$ cat config.mk
export PLATFORM = asap7
export DESIGN_NAME = rv_fetch_instr_queue
export DESIGN_NICKNAME = d
export VERILOG_FILES = /design/src/rtl/rv_fetch_instr_queue.sv
export SDC_FILE = /design/constraint.sdc
export NUM_CORES = 1
export LEC_CHECK = 0
export ABC_AREA = 1
export BUFFER_PORTS_ARGS = -buffer_cell BUFx4_ASAP7_75t_R
export CORE_UTILIZATION = 50
export CORNER = BC
export DETAILED_ROUTE_END_ITERATION = 6
export PLACE_DENSITY = 0.8
export SYNTH_ARGS = -nofsm -noshare
export SYNTH_HDL_FRONTEND = slang
export SYNTH_HIERARCHICAL = 1
export SYNTH_MINIMUM_KEEP_SIZE = 0
export SYNTH_SLANG_ARGS = --single-unit
$ cat constraint.sdc
# times in ps, capacitances in fF
create_clock -name i_clk -period 530 [get_ports i_clk]
set_input_delay 106 -clock i_clk [delete_from_list [all_inputs] [get_ports i_clk]]
set_output_delay 106 -clock i_clk [all_outputs]
set_load 1 [all_outputs]
$ cat src/rtl/rv_fetch_instr_queue.sv
// rv_fetch_instr_queue: instruction prefetch queue sitting between the
// instruction-bus fetch logic and decode. Fetched halfwords (WIDTH=16, RVC
// enabled) or words (WIDTH=32, RV32 only) are held in a circular buffer; the
// head instruction is presented with its PC and next-sequential PC, and one
// 16- or 32-bit instruction is consumed per accepted pop.
//
// Optional feature macro: RV_FETCH_QUEUE_CHECK_EN
//   defined   -> simulation-only protocol checks at each clock edge
//   undefined -> no checking logic, identical functional behaviour

`ifdef RV_FETCH_QUEUE_CHECK_EN
// Protocol checker: flags caller misuse and internal occupancy overflow.
module rv_fetch_instr_queue_chk #(
  parameter int DEPTH_BITS = 2
) (
  input logic                  i_clk,
  input logic                  i_reset,
  input logic                  i_push_single,
  input logic                  i_push_double,
  input logic                  i_full,
  input logic [DEPTH_BITS:0]   i_count
);

  localparam int CW = DEPTH_BITS + 1;
  localparam int DEPTH = 1 << DEPTH_BITS;

  // Check push/occupancy rules on every edge outside reset.
  always_ff @(posedge i_clk) begin
    if (!i_reset) begin
      assert (!((i_push_single | i_push_double) && i_full))
        else $error("rv_fetch_instr_queue: push while full");
      assert (!(i_push_single && i_push_double))
        else $error("rv_fetch_instr_queue: single and double push together");
      assert (i_count <= CW'(DEPTH))
        else $error("rv_fetch_instr_queue: count exceeds depth");
    end
  end

endmodule
`endif

module rv_fetch_instr_queue #(
  parameter int IADDR_SPACE_BITS = 16,
  parameter int WIDTH            = 16,
  parameter int DEPTH_BITS       = 2
) (
  input  logic                          i_clk,
  input  logic                          i_reset,
  input  logic [IADDR_SPACE_BITS-1:1]   i_pc,
  input  logic [WIDTH-1:0]              i_data_lo,
  input  logic [WIDTH-1:0]              i_data_hi,
  input  logic                          i_push_single,
  input  logic                          i_push_double,
  input  logic                          i_pop,
  output logic [WIDTH-1:0]              o_data_lo,
  output logic [WIDTH-1:0]              o_data_hi,
  output logic [IADDR_SPACE_BITS-1:1]   o_pc,
  output logic [IADDR_SPACE_BITS-1:1]   o_pc_next,
  output logic                          o_empty,
  output logic                          o_full
);

  localparam int DEPTH = 1 << DEPTH_BITS;
  localparam int CW    = DEPTH_BITS + 1;
  localparam int PCW   = IADDR_SPACE_BITS - 1;
  // Halfword entries mean compressed instructions are possible.
  localparam bit RVC   = (WIDTH == 16);

  // Ripple-carry adder for the halfword PC; carry-in 0, carry-out dropped,
  // so the result wraps modulo 2**PCW.
  function automatic logic [PCW-1:0] ripple_add(input logic [PCW-1:0] a,
                                                input logic [PCW-1:0] b);
    logic [PCW-1:0] sum;
    logic           carry;
    sum   = '0;
    carry = 1'b0;
    for (int i = 0; i < PCW; i++) begin
      sum[i] = a[i] ^ b[i] ^ carry;
      carry  = (a[i] & b[i]) | (carry & (a[i] ^ b[i]));
    end
    return sum;
  endfunction

  logic [WIDTH-1:0]      mem_q [DEPTH];
  logic [WIDTH-1:0]      mem_d [DEPTH];
  logic [DEPTH_BITS-1:0] rd_ptr_q, rd_ptr_d;
  logic [DEPTH_BITS-1:0] wr_ptr_q, wr_ptr_d;
  logic [DEPTH_BITS-1:0] rd_ptr_p1_s, wr_ptr_p1_s;
  logic [CW-1:0]         count_q, count_d;
  logic [PCW-1:0]        pc_q, pc_d;

  logic [CW-1:0]         free_s;
  logic [CW-1:0]         push_req_s;
  logic [CW-1:0]         push_acc_s;
  logic [CW-1:0]         pop_len_s;
  logic [PCW-1:0]        pc_inc_s;
  logic [PCW-1:0]        pc_next_s;
  logic                  head_long_s;
  logic                  empty_s;
  logic                  full_s;
  logic                  pop_acc_s;
  logic [WIDTH-1:0]      ent0_s, ent1_s;

  assign rd_ptr_p1_s = rd_ptr_q + DEPTH_BITS'(1);
  assign wr_ptr_p1_s = wr_ptr_q + DEPTH_BITS'(1);

  assign o_data_lo = mem_q[rd_ptr_q];
  assign o_data_hi = mem_q[rd_ptr_p1_s];
  assign o_pc      = pc_q;
  assign o_pc_next = pc_next_s;
  assign o_empty   = empty_s;
  assign o_full    = full_s;

  // Head decode: instruction length, occupancy flags and next PC.
  always_comb begin
    head_long_s = RVC && (mem_q[rd_ptr_q][1:0] == 2'b11);
    free_s      = CW'(DEPTH) - count_q;
    // A lone upper-less half of a 32-bit instruction is not yet usable.
    empty_s     = (count_q == CW'(0)) ||
                  (RVC && (count_q == CW'(1)) && head_long_s);
    if (RVC) begin
      full_s = (free_s < CW'(2));
    end else begin
      full_s = (free_s < CW'(1));
    end
    if (head_long_s || !RVC) begin
      pop_len_s = RVC ? CW'(2) : CW'(1);
      pc_inc_s  = PCW'(2);
    end else begin
      pop_len_s = CW'(1);
      pc_inc_s  = PCW'(1);
    end
    pc_next_s = ripple_add(pc_q, pc_inc_s);
    pop_acc_s = i_pop & ~empty_s;
  end

  // Push decode: which entries to write and how many fit.
  always_comb begin
    ent0_s     = '0;
    ent1_s     = '0;
    push_req_s = CW'(0);
    if (RVC) begin
      if (i_push_double) begin
        ent0_s     = i_data_lo;
        ent1_s     = i_data_hi;
        push_req_s = CW'(2);
      end else if (i_push_single) begin
        ent0_s     = i_data_hi;
        push_req_s = CW'(1);
      end else begin
        push_req_s = CW'(0);
      end
    end else begin
      if (i_push_single | i_push_double) begin
        ent0_s     = i_data_lo;
        push_req_s = CW'(1);
      end else begin
        push_req_s = CW'(0);
      end
    end
    // Entries beyond the free space are dropped so count never exceeds DEPTH.
    if (push_req_s > free_s) begin
      push_acc_s = free_s;
    end else begin
      push_acc_s = push_req_s;
    end
  end

  // Next-state: storage writes, pointer advance, count and PC update.
  always_comb begin
    mem_d    = mem_q;
    wr_ptr_d = wr_ptr_q + push_acc_s[DEPTH_BITS-1:0];
    rd_ptr_d = rd_ptr_q;
    pc_d     = pc_q;
    count_d  = count_q;
    case (push_acc_s)
      CW'(1): begin
        mem_d[wr_ptr_q] = ent0_s;
      end
      CW'(2): begin
        mem_d[wr_ptr_q]    = ent0_s;
        mem_d[wr_ptr_p1_s] = ent1_s;
      end
      default: begin
      end
    endcase
    // Pop acceptance is based on pre-push contents (no bypass).
    if (pop_acc_s) begin
      rd_ptr_d = rd_ptr_q + pop_len_s[DEPTH_BITS-1:0];
      pc_d     = pc_next_s;
      count_d  = count_q + push_acc_s - pop_len_s;
    end else begin
      count_d  = count_q + push_acc_s;
    end
  end

  // State registers; reset doubles as a flush that reloads the PC.
  always_ff @(posedge i_clk) begin
    if (i_reset) begin
      for (int i = 0; i < DEPTH; i++) begin
        mem_q[i] <= '0;
      end
      rd_ptr_q <= '0;
      wr_ptr_q <= '0;
      count_q  <= '0;
      pc_q     <= i_pc;
    end else begin
      mem_q    <= mem_d;
      rd_ptr_q <= rd_ptr_d;
      wr_ptr_q <= wr_ptr_d;
      count_q  <= count_d;
      pc_q     <= pc_d;
    end
  end

`ifdef RV_FETCH_QUEUE_CHECK_EN
  rv_fetch_instr_queue_chk #(
    .DEPTH_BITS(DEPTH_BITS)
  ) u_chk (
    .i_clk         (i_clk),
    .i_reset       (i_reset),
    .i_push_single (i_push_single),
    .i_push_double (i_push_double),
    .i_full        (full_s),
    .i_count       (count_q)
  );
`else
`endif

endmodule

==> impl_metrics.csv, run 1 <==
group,metric,value,unit
layout,drive_gt1_share,40.47,%
synth,syn_area,83.63,sq um
worst_setup_path,slowest_delay,63,ps
global_routing,grt_first_pass_wirelength,3292,um
pwr,peakVddDrop,3407,uV
worst_setup_path,cp_cell_sequence,"BUFx3 > OAI21x1 > NOR2x1 > NOR2x2 > AOI21x1 > NOR3x2 > NAND3x2 > NOR3x2 > NAND3x2 > NOR3x2 > NAND3x2 > NOR3x1 > OR2x2 > BUFx4",
clocking,cts_tree,"built",
worst_setup_path,cp_max_fo,28,
synth,synth_area_leaders,"DFFHQNx1, AO21x1, AO32x1",
layout,antenna_cells,0,
synth,yosys-top-cells-count,"INVx1, DFFHQNx1, AO21x1",
detailed_routing,drtPass1Iterations,4,
worst_setup_path,crit_path_top_delay_cell,"DFFHQNx1",
timing,maxSlewViolCount,0,
floorplanning,dieWidth,14.93,um
detailed_routing,vias,7217,
worst_setup_path,crit_family,"simple AND/OR/NAND/NOR gates",
synth,synth_warnings,32,
global_routing,overflow,0,
placed_design,gp_congestion,0.6161,
pwr,power_density,14190,nW/um^2
synth,synth_top_cell_by_area,"DFFHQNx1",
synth,yosysMostFrequentCell,"INVx1",
clocking,clk_pin_slew,20,ps
global_routing,first_global_vias,6479,
clocking,hold_buffers,0,
timing,setup_viol,0,
synth,seq_area_frac_synth,29.99,%
layout,finalNetCount,814,
floorplanning,fp-row-count,47,
detailed_routing,drtAntennaViolNets,0,
timing,timing.fmax,2.091,GHz
floorplanning,io_pins,116,
layout,layout.area.seq,25.08,sq um
clocking,numCtsBuffers,9,
clocking,cts_sinks,86,
pwr,power.leakage,57.97,nW
synth,synth_flop_cell,"DFFHQNx1",
synth,synthArstFlopShare,0,%
global_routing,grt_max_degree,48,
floorplanning,start_util,51.06,%
min_path,hp-class,"flop to flop",
floorplanning,die_area,223.0,sq um
timing,post-route-period-util,90.21,%
timing,max_slew.worst_pin.slew,157.5,ps
synth,synth_fp_nets,735,
detailed_routing,viasPerCell,8.392,
detailed_routing,wl_per_cell,2.485,um
flow_run,max-cap-violations,0,
detailed_routing,routed_wl,2137,um
placed_design,dp_hpwl,1586,um
timing,rsz0062_at_grt,"no",
worst_setup_path,start_kind,"flop",
detailed_routing,drtIter0Drc,227,
worst_setup_path,crit_cells,14,
worst_setup_path,worstPathArrival,372,ps
synth,synth-seq-cells,86,
clocking,htree_levels,3,
layout,n_fill_cell,837,
floorplanning,die_h,14.93,um
synth,syn-instance-count,682,
synth,synth_cell_types,36,
floorplanning,coreArea,163.8,sq um
worst_setup_path,ff2ff_path_depth,11,
timing,tns,0,ps
clocking,cts_buffer_depth,2,
timing,skew,3.249,ps
timing,period_needed,478.1,ps
timing,final.setup.worst_slack,51.86,ps
worst_setup_path,crit_required,424,ps
clocking,cts_setup_buffers,0,
synth,yosys.area.top_type_share,29.99,%
placed_design,port_buffers,115,
status,outcome,"finished, final reports clean",
layout,fin_util,59.06,%
layout,multiInputGateArea,49.91,sq um
clocking,ctsResizeCount,0,
timing,hold_viol,0,
clocking,root_buffer,"BUFx4",
layout,area_growth,15.66,%
timing,maxSlewHeadroom,50.77,%
worst_setup_path,critical_path_buf_inv_count,2,
detailed_routing,drc,0,
min_path,whs_path_depth,3,
synth,syn_area_per_cell,0.1226,sq um
placed_design,dp_slack,64.79,ps
worst_setup_path,cp-end-kind,"output port",
worst_setup_path,crit_type,"flop to output port",
global_routing,grt_usage,11.44,%
clocking,clk_latency,50,ps
==> registers in the layout, summed over array words and instances (netlist names) <==
| signal | flops |
|---|---|
| count_q | 3 |
| mem_q | 64 |
| o_pc | 15 |
| rd_ptr_q | 2 |
| wr_ptr_q | 2 |
==> per-layer routing <==
metal  up-vias  global-route usage (%)  wire length [um]
M7           -                       0                 0
M1        2605                       -                 -
M5           4                   4.511               116
M6           0                       0                 6
M4         147                   3.071               353
M2        3647                   26.74               689
M3         814                   21.63               971
==> power breakdown <==
group	switching (mW)	internal, mW
registers	0.0537	0.337
clock network	0.0922	0.105
logic	0.362	0.423
total	0.508	0.864
==> cell families (layout without fill, tap and decap cells) <==
family                   Yosys count  count (layout)  synth area share [%]
flip-flops                        86              86                 29.99
AND/OR/NAND/NOR                  135             135                 16.91
XOR/XNOR                          12              12                 2.319
buffers and inverters            151             235                 10.34
adder cells (fa/ha/maj)            1               1                0.2441
AO/OA/AOI/OAI                    297             297                 40.20
==> placed cells by master, fill, tap and decap left out, drive strengths merged, types with 2 or more instances in the layout <==
| master | instances |
|---|---|
| NOR3 | 7 |
| XOR2 | 11 |
| AND2 | 46 |
| NAND2 | 16 |
| OAI22 | 2 |
| INV | 101 |
| OA211 | 36 |
| AO221 | 32 |
| OA21 | 51 |
| AOI221 | 9 |
| AO22 | 24 |
| AO32 | 47 |
| OAI21 | 8 |
| AND3 | 8 |
| BUF | 134 |
| AO21 | 84 |
| AOI21 | 3 |
| NAND3 | 6 |
| NOR2 | 50 |
| DFFHQN | 86 |
==> tightest hold or removal path, cell delays in order, from the launching register on <==
cell      delay, ps
DFFHQNx1         41
AOI21x1           9
OAI21x1           9
NAND2x1           6
==> worst paths after layout <==
path	end	start	slack [ps]
worst min-delay path	o_pc[15]$_DFFE_PP_	o_pc[15]$_DFFE_PP_	52
worst min register to register	o_pc[15]$_DFFE_PP_	o_pc[15]$_DFFE_PP_	52
worst max register to register	mem_q[48]$_SDFFE_PP0P_	count_q[0]$_SDFF_PP0_	158
worst max-delay path	o_pc_next[15]	rd_ptr_q[1]$_SDFFE_PP0P_	52
==> metrics by stage <==
stage	hold WS (ps)	instance area (sq um)	instances	power [mW]
after floorplan	48.56	83.63	682	0.9732
after global placement	49.95	94.43	844	1.172
after detailed placement	52.31	94.43	844	1.183
after CTS	52.45	96.72	860	1.372
after global routing	53.86	96.72	860	1.415
final	52.24	96.72	860	1.373
==> final cells by class <==
class | count | share of cell area (%)
Clock buffer | 14 | 2.171
Tap cell | 94 | 2.834
Sequential cell | 86 | 25.93
Clock inverter | 2 | 0.1960
Timing Repair Buffer | 120 | 12.59
Inverter | 99 | 4.688
Multi-Input combinational cell | 445 | 51.60
(Power assumes the default switching activity.)
==> run 2, diff against run 1 <==
CTS_BUF_LIST = BUFx16f_ASAP7_75t_R   (was unset)
SYNTH_HIERARCHICAL = unset   (was 1)
SYNTH_MINIMUM_KEEP_SIZE = unset   (was 0)
==> impl_metrics.csv, run 2 <==
group,metric,value,unit
worst_setup_path,crit_type,"flop to output port",
worst_setup_path,worstPathArrival,359,ps
synth,synth_flop_cell,"DFFHQNx1",
layout,area_growth,17.56,%
pwr,power.share.sequential,26.6,%
layout,final_common_cell,"BUFx4",
timing,whs,52.32,ps
worst_setup_path,r2r-start,"count_q[0]$_SDFF_PP0_",
layout,layoutNonFillerInstCount,860,
floorplanning,fp-row-count,47,
placed_design,gp_congestion,0.6161,
clocking,htree_levels,3,
detailed_routing,dr_wl_m3,981,um
worst_setup_path,critical_path_buf_inv_count,2,
timing,hold_viol,0,
floorplanning,coreArea,163.8,sq um
synth,synth_area_leaders,"DFFHQNx1, AO21x1, AO32x1",
clocking,cts_buffer_depth,2,
timing,timing.fmax,2.149,GHz
placed_design,port_buffers,115,
pwr,peakVddDrop,3605,uV
synth,yosys-top-cells-count,"INVx1, DFFHQNx1, AO21x1",
worst_setup_path,crit_family,"simple AND/OR/NAND/NOR gates",
worst_setup_path,cp_cell_sequence,"BUFx3 > OAI21x1 > NOR2x1 > NOR2x2 > AOI21x1 > NOR3x2 > NAND3x2 > NOR3x2 > NAND3x2 > NOR3x2 > NAND3x2 > NOR3x1 > OR2x2 > BUFx4",
global_routing,grt_max_degree,48,
detailed_routing,drtIter0Drc,275,
timing,period_needed,465.3,ps
pwr,pwr-share-comb,53.0,%
synth,synth-seq-cells,86,
detailed_routing,drtAntennaViolNets,0,
detailed_routing,drc,0,
worst_setup_path,ff2ff_path_depth,11,
layout,fin_util,60.03,%
clocking,hold_buffers,0,
pwr,internal_power,0.9553,mW
clocking,cts_tree,"built",
worst_setup_path,crit_path_top_delay_cell,"DFFHQNx1",
flow_run,max-cap-violations,0,
layout,drive_gt1_share,40.34,%
synth,synth_fp_nets,735,
worst_setup_path,crit_cells,14,
layout,fin_area,98.31,sq um
placed_design,dp_slack,64.79,ps
status,outcome,"finished, final reports clean",
detailed_routing,routed_wl,2139,um
global_routing,overflow,0,
clocking,root_buffer,"BUFx16f",
pwr,total_power,1.483,mW
detailed_routing,wl_m2,692,um
worst_setup_path,cp-end-kind,"output port",
detailed_routing,wl_per_cell,2.487,um
synth,syn-instance-count,682,
global_routing,first_global_vias,6454,
detailed_routing,drtPass1Iterations,4,
clocking,clk_pin_slew,10,ps
synth,seq_area_frac_synth,29.99,%
timing,final.setup.worst_slack,64.75,ps
worst_setup_path,start_kind,"flop",
synth,synthArstFlopShare,0,%
floorplanning,dieWidth,14.93,um
timing,skew,2.940,ps
layout,largest_reg_flops,64,
layout,finalNetCount,814,
detailed_routing,vias,7184,
timing,setup_viol,0,
clocking,clk_latency,38,ps
global_routing,grt_usage,11.45,%
clocking,cts_setup_buffers,0,
timing,tns,0,ps
timing,maxSlewHeadroom,50.54,%
synth,yosys.area.top_type_share,29.99,%
global_routing,grt_first_pass_wirelength,3296,um
min_path,whs_path_depth,3,
clocking,ctsResizeCount,0,
worst_setup_path,r2r_end,"mem_q[48]$_SDFFE_PP0P_",
detailed_routing,m4_wirelength,351,um
synth,synth_cell_types,36,
synth,syn_area_per_cell,0.1226,sq um
worst_setup_path,slowest_delay,60,ps
worst_setup_path,r2r_slack,161,ps
floorplanning,start_util,51.06,%
floorplanning,die_h,14.93,um
floorplanning,die_area,223.0,sq um
pwr,power.leakage,59.83,nW
floorplanning,io_pins,116,
synth,yosysMostFrequentCell,"INVx1",
layout,regMostFlops,"mem_q",
worst_setup_path,crit_required,424,ps
synth,synth_warnings,1,
placed_design,placed_cell_area,94.43,sq um
synth,synth_top_cell_by_area,"DFFHQNx1",
pwr,switching_share,35.56,%
worst_setup_path,startpoint,"rd_ptr_q[1]$_SDFFE_PP0P_",
timing,post-route-period-util,87.78,%
worst_setup_path,cp_max_fo,28,
clocking,numCtsBuffers,9,
timing,max_slew.worst_pin.slew,158.3,ps
layout,antenna_cells,0,
timing,rsz0062_at_grt,"no",
worst_setup_path,endpoint,"o_pc_next[15]",
placed_design,dp_hpwl,1586,um
layout,final_cell_mix,"BUFx4, INVx1, DFFHQNx1",
placed_design,placed_cells,844,
min_path,hp-class,"flop to flop",
pwr,switching_power,0.5273,mW
synth,syn_area,83.63,sq um
pwr,clockPowerShare,20.4,%
timing,maxSlewViolCount,0,
pwr,power_density,15080,nW/um^2
clocking,cts_sinks,86,
detailed_routing,viasPerCell,8.353,
## run 2: final cells by class
| type | count | area, sq um |
|---|---|---|
| well taps | 94 | 2.741 |
| inverters | 99 | 4.534 |
| clock buffers | 11 | 3.528 |
| multi-input cells | 445 | 49.91 |
| repair buffers | 120 | 12.17 |
| clock inverters | 5 | 0.3499 |
| fillers | 833 | 65.46 |
| flip-flops and latches | 86 | 25.08 |
## run 2: cells by family (layout without fill, tap and decap cells)
family | Yosys count | after routing | synth area share (%)
xor+xnor | 12 | 12 | 2.319
compound gates | 297 | 297 | 40.20
fa+ha+maj | 1 | 1 | 0.2441
flops | 86 | 86 | 29.99
buf+inv | 151 | 235 | 10.34
simple gates | 135 | 135 | 16.91
## run 2: worst min-delay path by stage
stage	startpoint	end	slack, ps
after floorplan	o_pc[15]$_DFFE_PP_	o_pc[15]$_DFFE_PP_	49
after global placement	o_pc[15]$_DFFE_PP_	o_pc[15]$_DFFE_PP_	50
after detailed placement	o_pc[15]$_DFFE_PP_	o_pc[15]$_DFFE_PP_	52
after CTS	o_pc[15]$_DFFE_PP_	o_pc[15]$_DFFE_PP_	53
after global routing	o_pc[15]$_DFFE_PP_	o_pc[15]$_DFFE_PP_	54
final	o_pc[15]$_DFFE_PP_	o_pc[15]$_DFFE_PP_	52
## run 2: power groups by stage
stage               Combinational [mW]  Clock, mW  Sequential (mW)
detailed placement               0.783          0            0.400
global route                     0.817      0.311            0.397
finish                           0.786      0.302            0.394
global placement                 0.773          0            0.399
floorplan                        0.583          0            0.391
CTS                              0.785      0.303            0.394
## run 2: routing by layer
| metal | GRT usage, % | share of wire (%) | vias to the layer above |
|---|---|---|---|
| M7 | 0 | 0 | - |
| M6 | 0 | 0 | 0 |
| M5 | 4.565 | 5.3 | 0 |
| M4 | 3.317 | 16 | 137 |
| M3 | 21.75 | 46 | 825 |
| M2 | 26.38 | 32 | 3617 |
| M1 | - | - | 2605 |
## run 2: worst register-to-register path, stage delays in order, from the launching register on
cell and delay [ps]:
DFFHQNx1 55, XNOR2x2 31, AO22x1 23, NAND2x2 16, NAND2x1 23, INVx2 31, NOR2x1 23, INVx2 32
AO21x1 49, INVx2 41, NAND2x1 15, OA211x2 21
==> run 3, diff against run 2 <==
ABC_AREA = 0   (was 1)
PLACE_DENSITY = 0.79   (was 0.8)
==> impl_metrics.csv, run 3 <==
group,metric,value,unit
worst_setup_path,crit_required,424,ps
synth,synth-seq-cells,86,
layout,finalNetCount,876,
global_routing,first_global_vias,6634,
timing,final.setup.worst_slack,78.21,ps
placed_design,dp_hpwl,1536,um
status,violations,"slew limit",
floorplanning,die_h,15.31,um
timing,rsz0062_at_grt,"no",
layout,n_fill_cell,896,
layout,antenna_cells,0,
pwr,peakVddDrop,4079,uV
global_routing,m3_usage,20.66,%
placed_design,placed_cells,908,
clocking,cts_setup_buffers,0,
layout,drive_gt1_share,36.88,%
detailed_routing,viasPerCell,7.892,
timing,timing.fmax,2.213,GHz
timing,hold_viol,0,
clocking,numCtsBuffers,9,
clocking,ctsResizeCount,0,
flow_run,max-cap-violations,0,
placed_design,port_buffers,115,
global_routing,grt_usage,11.02,%
detailed_routing,drtPass1Iterations,4,
synth,synth_area_leaders,"DFFHQNx1, AO21x1, OA211x2",
floorplanning,coreArea,171.5,sq um
clocking,cts_sinks,86,
worst_setup_path,crit_type,"flop to output port",
detailed_routing,drtAntennaViolNets,0,
timing,maxSlewHeadroom,-6.630,%
floorplanning,io_pins,116,
timing,tns,0,ps
layout,area_growth,15.65,%
timing,setup_viol,0,
global_routing,m4_usage,3.540,%
clocking,cts_tree,"built",
clocking,clk_latency,38,ps
clocking,hold_buffers,0,
pwr,power_density,14820,nW/um^2
detailed_routing,vias,7284,
synth,synth_warnings,1,
global_routing,grt_first_pass_wirelength,3288,um
synth,synth_flop_cell,"DFFHQNx1",
timing,max_slew.worst_pin.slew,341.2,ps
worst_setup_path,cp-end-kind,"output port",
status,outcome,"finished with violations",
floorplanning,fp-row-count,48,
timing,period_needed,451.8,ps
worst_setup_path,worstPathArrival,346,ps
global_routing,grtUsagem2,25.56,%
floorplanning,die_area,234.2,sq um
detailed_routing,routed_wl,2143,um
pwr,power.leakage,66.99,nW
synth,synth_top_cell_by_area,"DFFHQNx1",
layout,final_cell_mix,"BUFx4, INVx1, DFFHQNx1",
layout,fin_area,102.4,sq um
synth,synth_cell_types,33,
detailed_routing,dr_wl_m3,967,um
layout,final_common_cell,"BUFx4",
synth,syn-instance-count,754,
floorplanning,start_util,51.62,%
detailed_routing,wl_m2,761,um
global_routing,grt_max_degree,115,
layout,regMostFlops,"mem_q",
detailed_routing,wl_per_cell,2.322,um
placed_design,dp_slack,126.8,ps
placed_design,gp_congestion,0.5802,
timing,maxSlewViolCount,40,
min_path,hp-class,"flop to flop",
synth,syn_area,88.52,sq um
clocking,htree_levels,3,
clocking,root_buffer,"BUFx16f",
clocking,cts_buffer_depth,2,
clocking,clk_pin_slew,9,ps
synth,yosys-top-cells-count,"DFFHQNx1, INVx1, AO21x1",
global_routing,overflow,0,
synth,yosys.area.top_type_share,28.33,%
synth,synth_fp_nets,807,
timing,skew,3.142,ps
detailed_routing,m4_wirelength,298,um
synth,synthArstFlopShare,0,%
worst_setup_path,start_kind,"flop",
detailed_routing,drtIter0Drc,219,
layout,largest_reg_flops,64,
layout,layoutNonFillerInstCount,923,
floorplanning,dieWidth,15.31,um
worst_setup_path,cp_max_fo,114,
global_routing,grt_most_used_layer,"M2",
synth,seq_area_frac_synth,28.33,%
detailed_routing,drc,0,
synth,syn_area_per_cell,0.1174,sq um
placed_design,placed_cell_area,98.87,sq um
timing,post-route-period-util,85.24,%
[run 3: changes by cell type after synthesis, sizes merged, moves of 15 or more]
cell   before  now
AO32       47   13
AOI22       1   16
NAND2      16   65
AND3        8   32
OA211      36   60
OR3         0   26
XNOR2       1   29
OA21       51   36
AND2       46   28
AO22       24    6
[run 3: cell type report]
type / count / area [sq um] / share of cell area (%)
timing repair buffer: 119 / 12.20 / 11.92
inverter: 89 / 3.937 / 3.846
clock inverter: 5 / 0.2916 / 0.2849
tap: 96 / 2.799 / 2.735
sequential: 86 / 25.11 / 24.53
clock buffer: 10 / 3.208 / 3.133
multi-input combinational: 518 / 54.82 / 53.55
[run 3: through the flow]
step / util, % / power (mW) / hold slack, ps
final: 59.70 / 1.517 / 49.31
after global routing: 59.70 / 1.555 / 50.76
after CTS: 59.70 / 1.506 / 49.32
after detailed placement: 57.66 / 1.232 / 48.75
after global placement: 57.66 / 1.220 / 48.75
after floorplan: - / 1.044 / 46.47
[run 3: path summary, 6_finish.rpt]
kind / from / to / slack [ps] / cells past startpoint
setup / recovery: rd_ptr_q[0]$_SDFFE_PP0P_ / o_data_lo[7] / 78 / 4
hold / removal: mem_q[11]$_SDFFE_PP0P_ / mem_q[11]$_SDFFE_PP0P_ / 49 / 2
setup reg to reg: count_q[2]$_SDFF_PP0_ / mem_q[9]$_SDFFE_PP0P_ / 218 / 7
hold reg to reg: mem_q[11]$_SDFFE_PP0P_ / mem_q[11]$_SDFFE_PP0P_ / 49 / 2
[run 3: metal layers]
| layer | part of all wire [%] | vias to the layer above |
|---|---|---|
| M1 | - | 2762 |
| M2 | 36 | 3800 |
| M3 | 45 | 606 |
| M4 | 14 | 114 |
| M5 | 5.4 | 2 |
| M6 | 0 | 0 |
| M7 | 0 | - |
[run 3: kinds of logic after synthesis]
family | count (synthesis) | share of synthesized area [%]
AO/OA/AOI/OAI | 267 | 34.20
buffers and inverters | 150 | 9.735
AND/OR/NAND/NOR | 221 | 22.19
adder cells (fa/ha/maj) | 1 | 0.2306
flip-flops | 86 | 28.33
XOR/XNOR | 29 | 5.320
[run 3: report_power, final]
| group | switching [mW] | leakage, nW | internal (mW) |
|---|---|---|---|
| registers | 0.0697 | 13.9 | 0.373 |
| clock network | 0.103 | 3.42 | 0.174 |
| logic | 0.364 | 49.7 | 0.432 |
[run 3: critical path, stage by stage, from the launching register on]
cell,delay [ps]
DFFHQNx3,64
BUFx6f,27
OA211x2,70
AO21x1,20
BUFx4,20
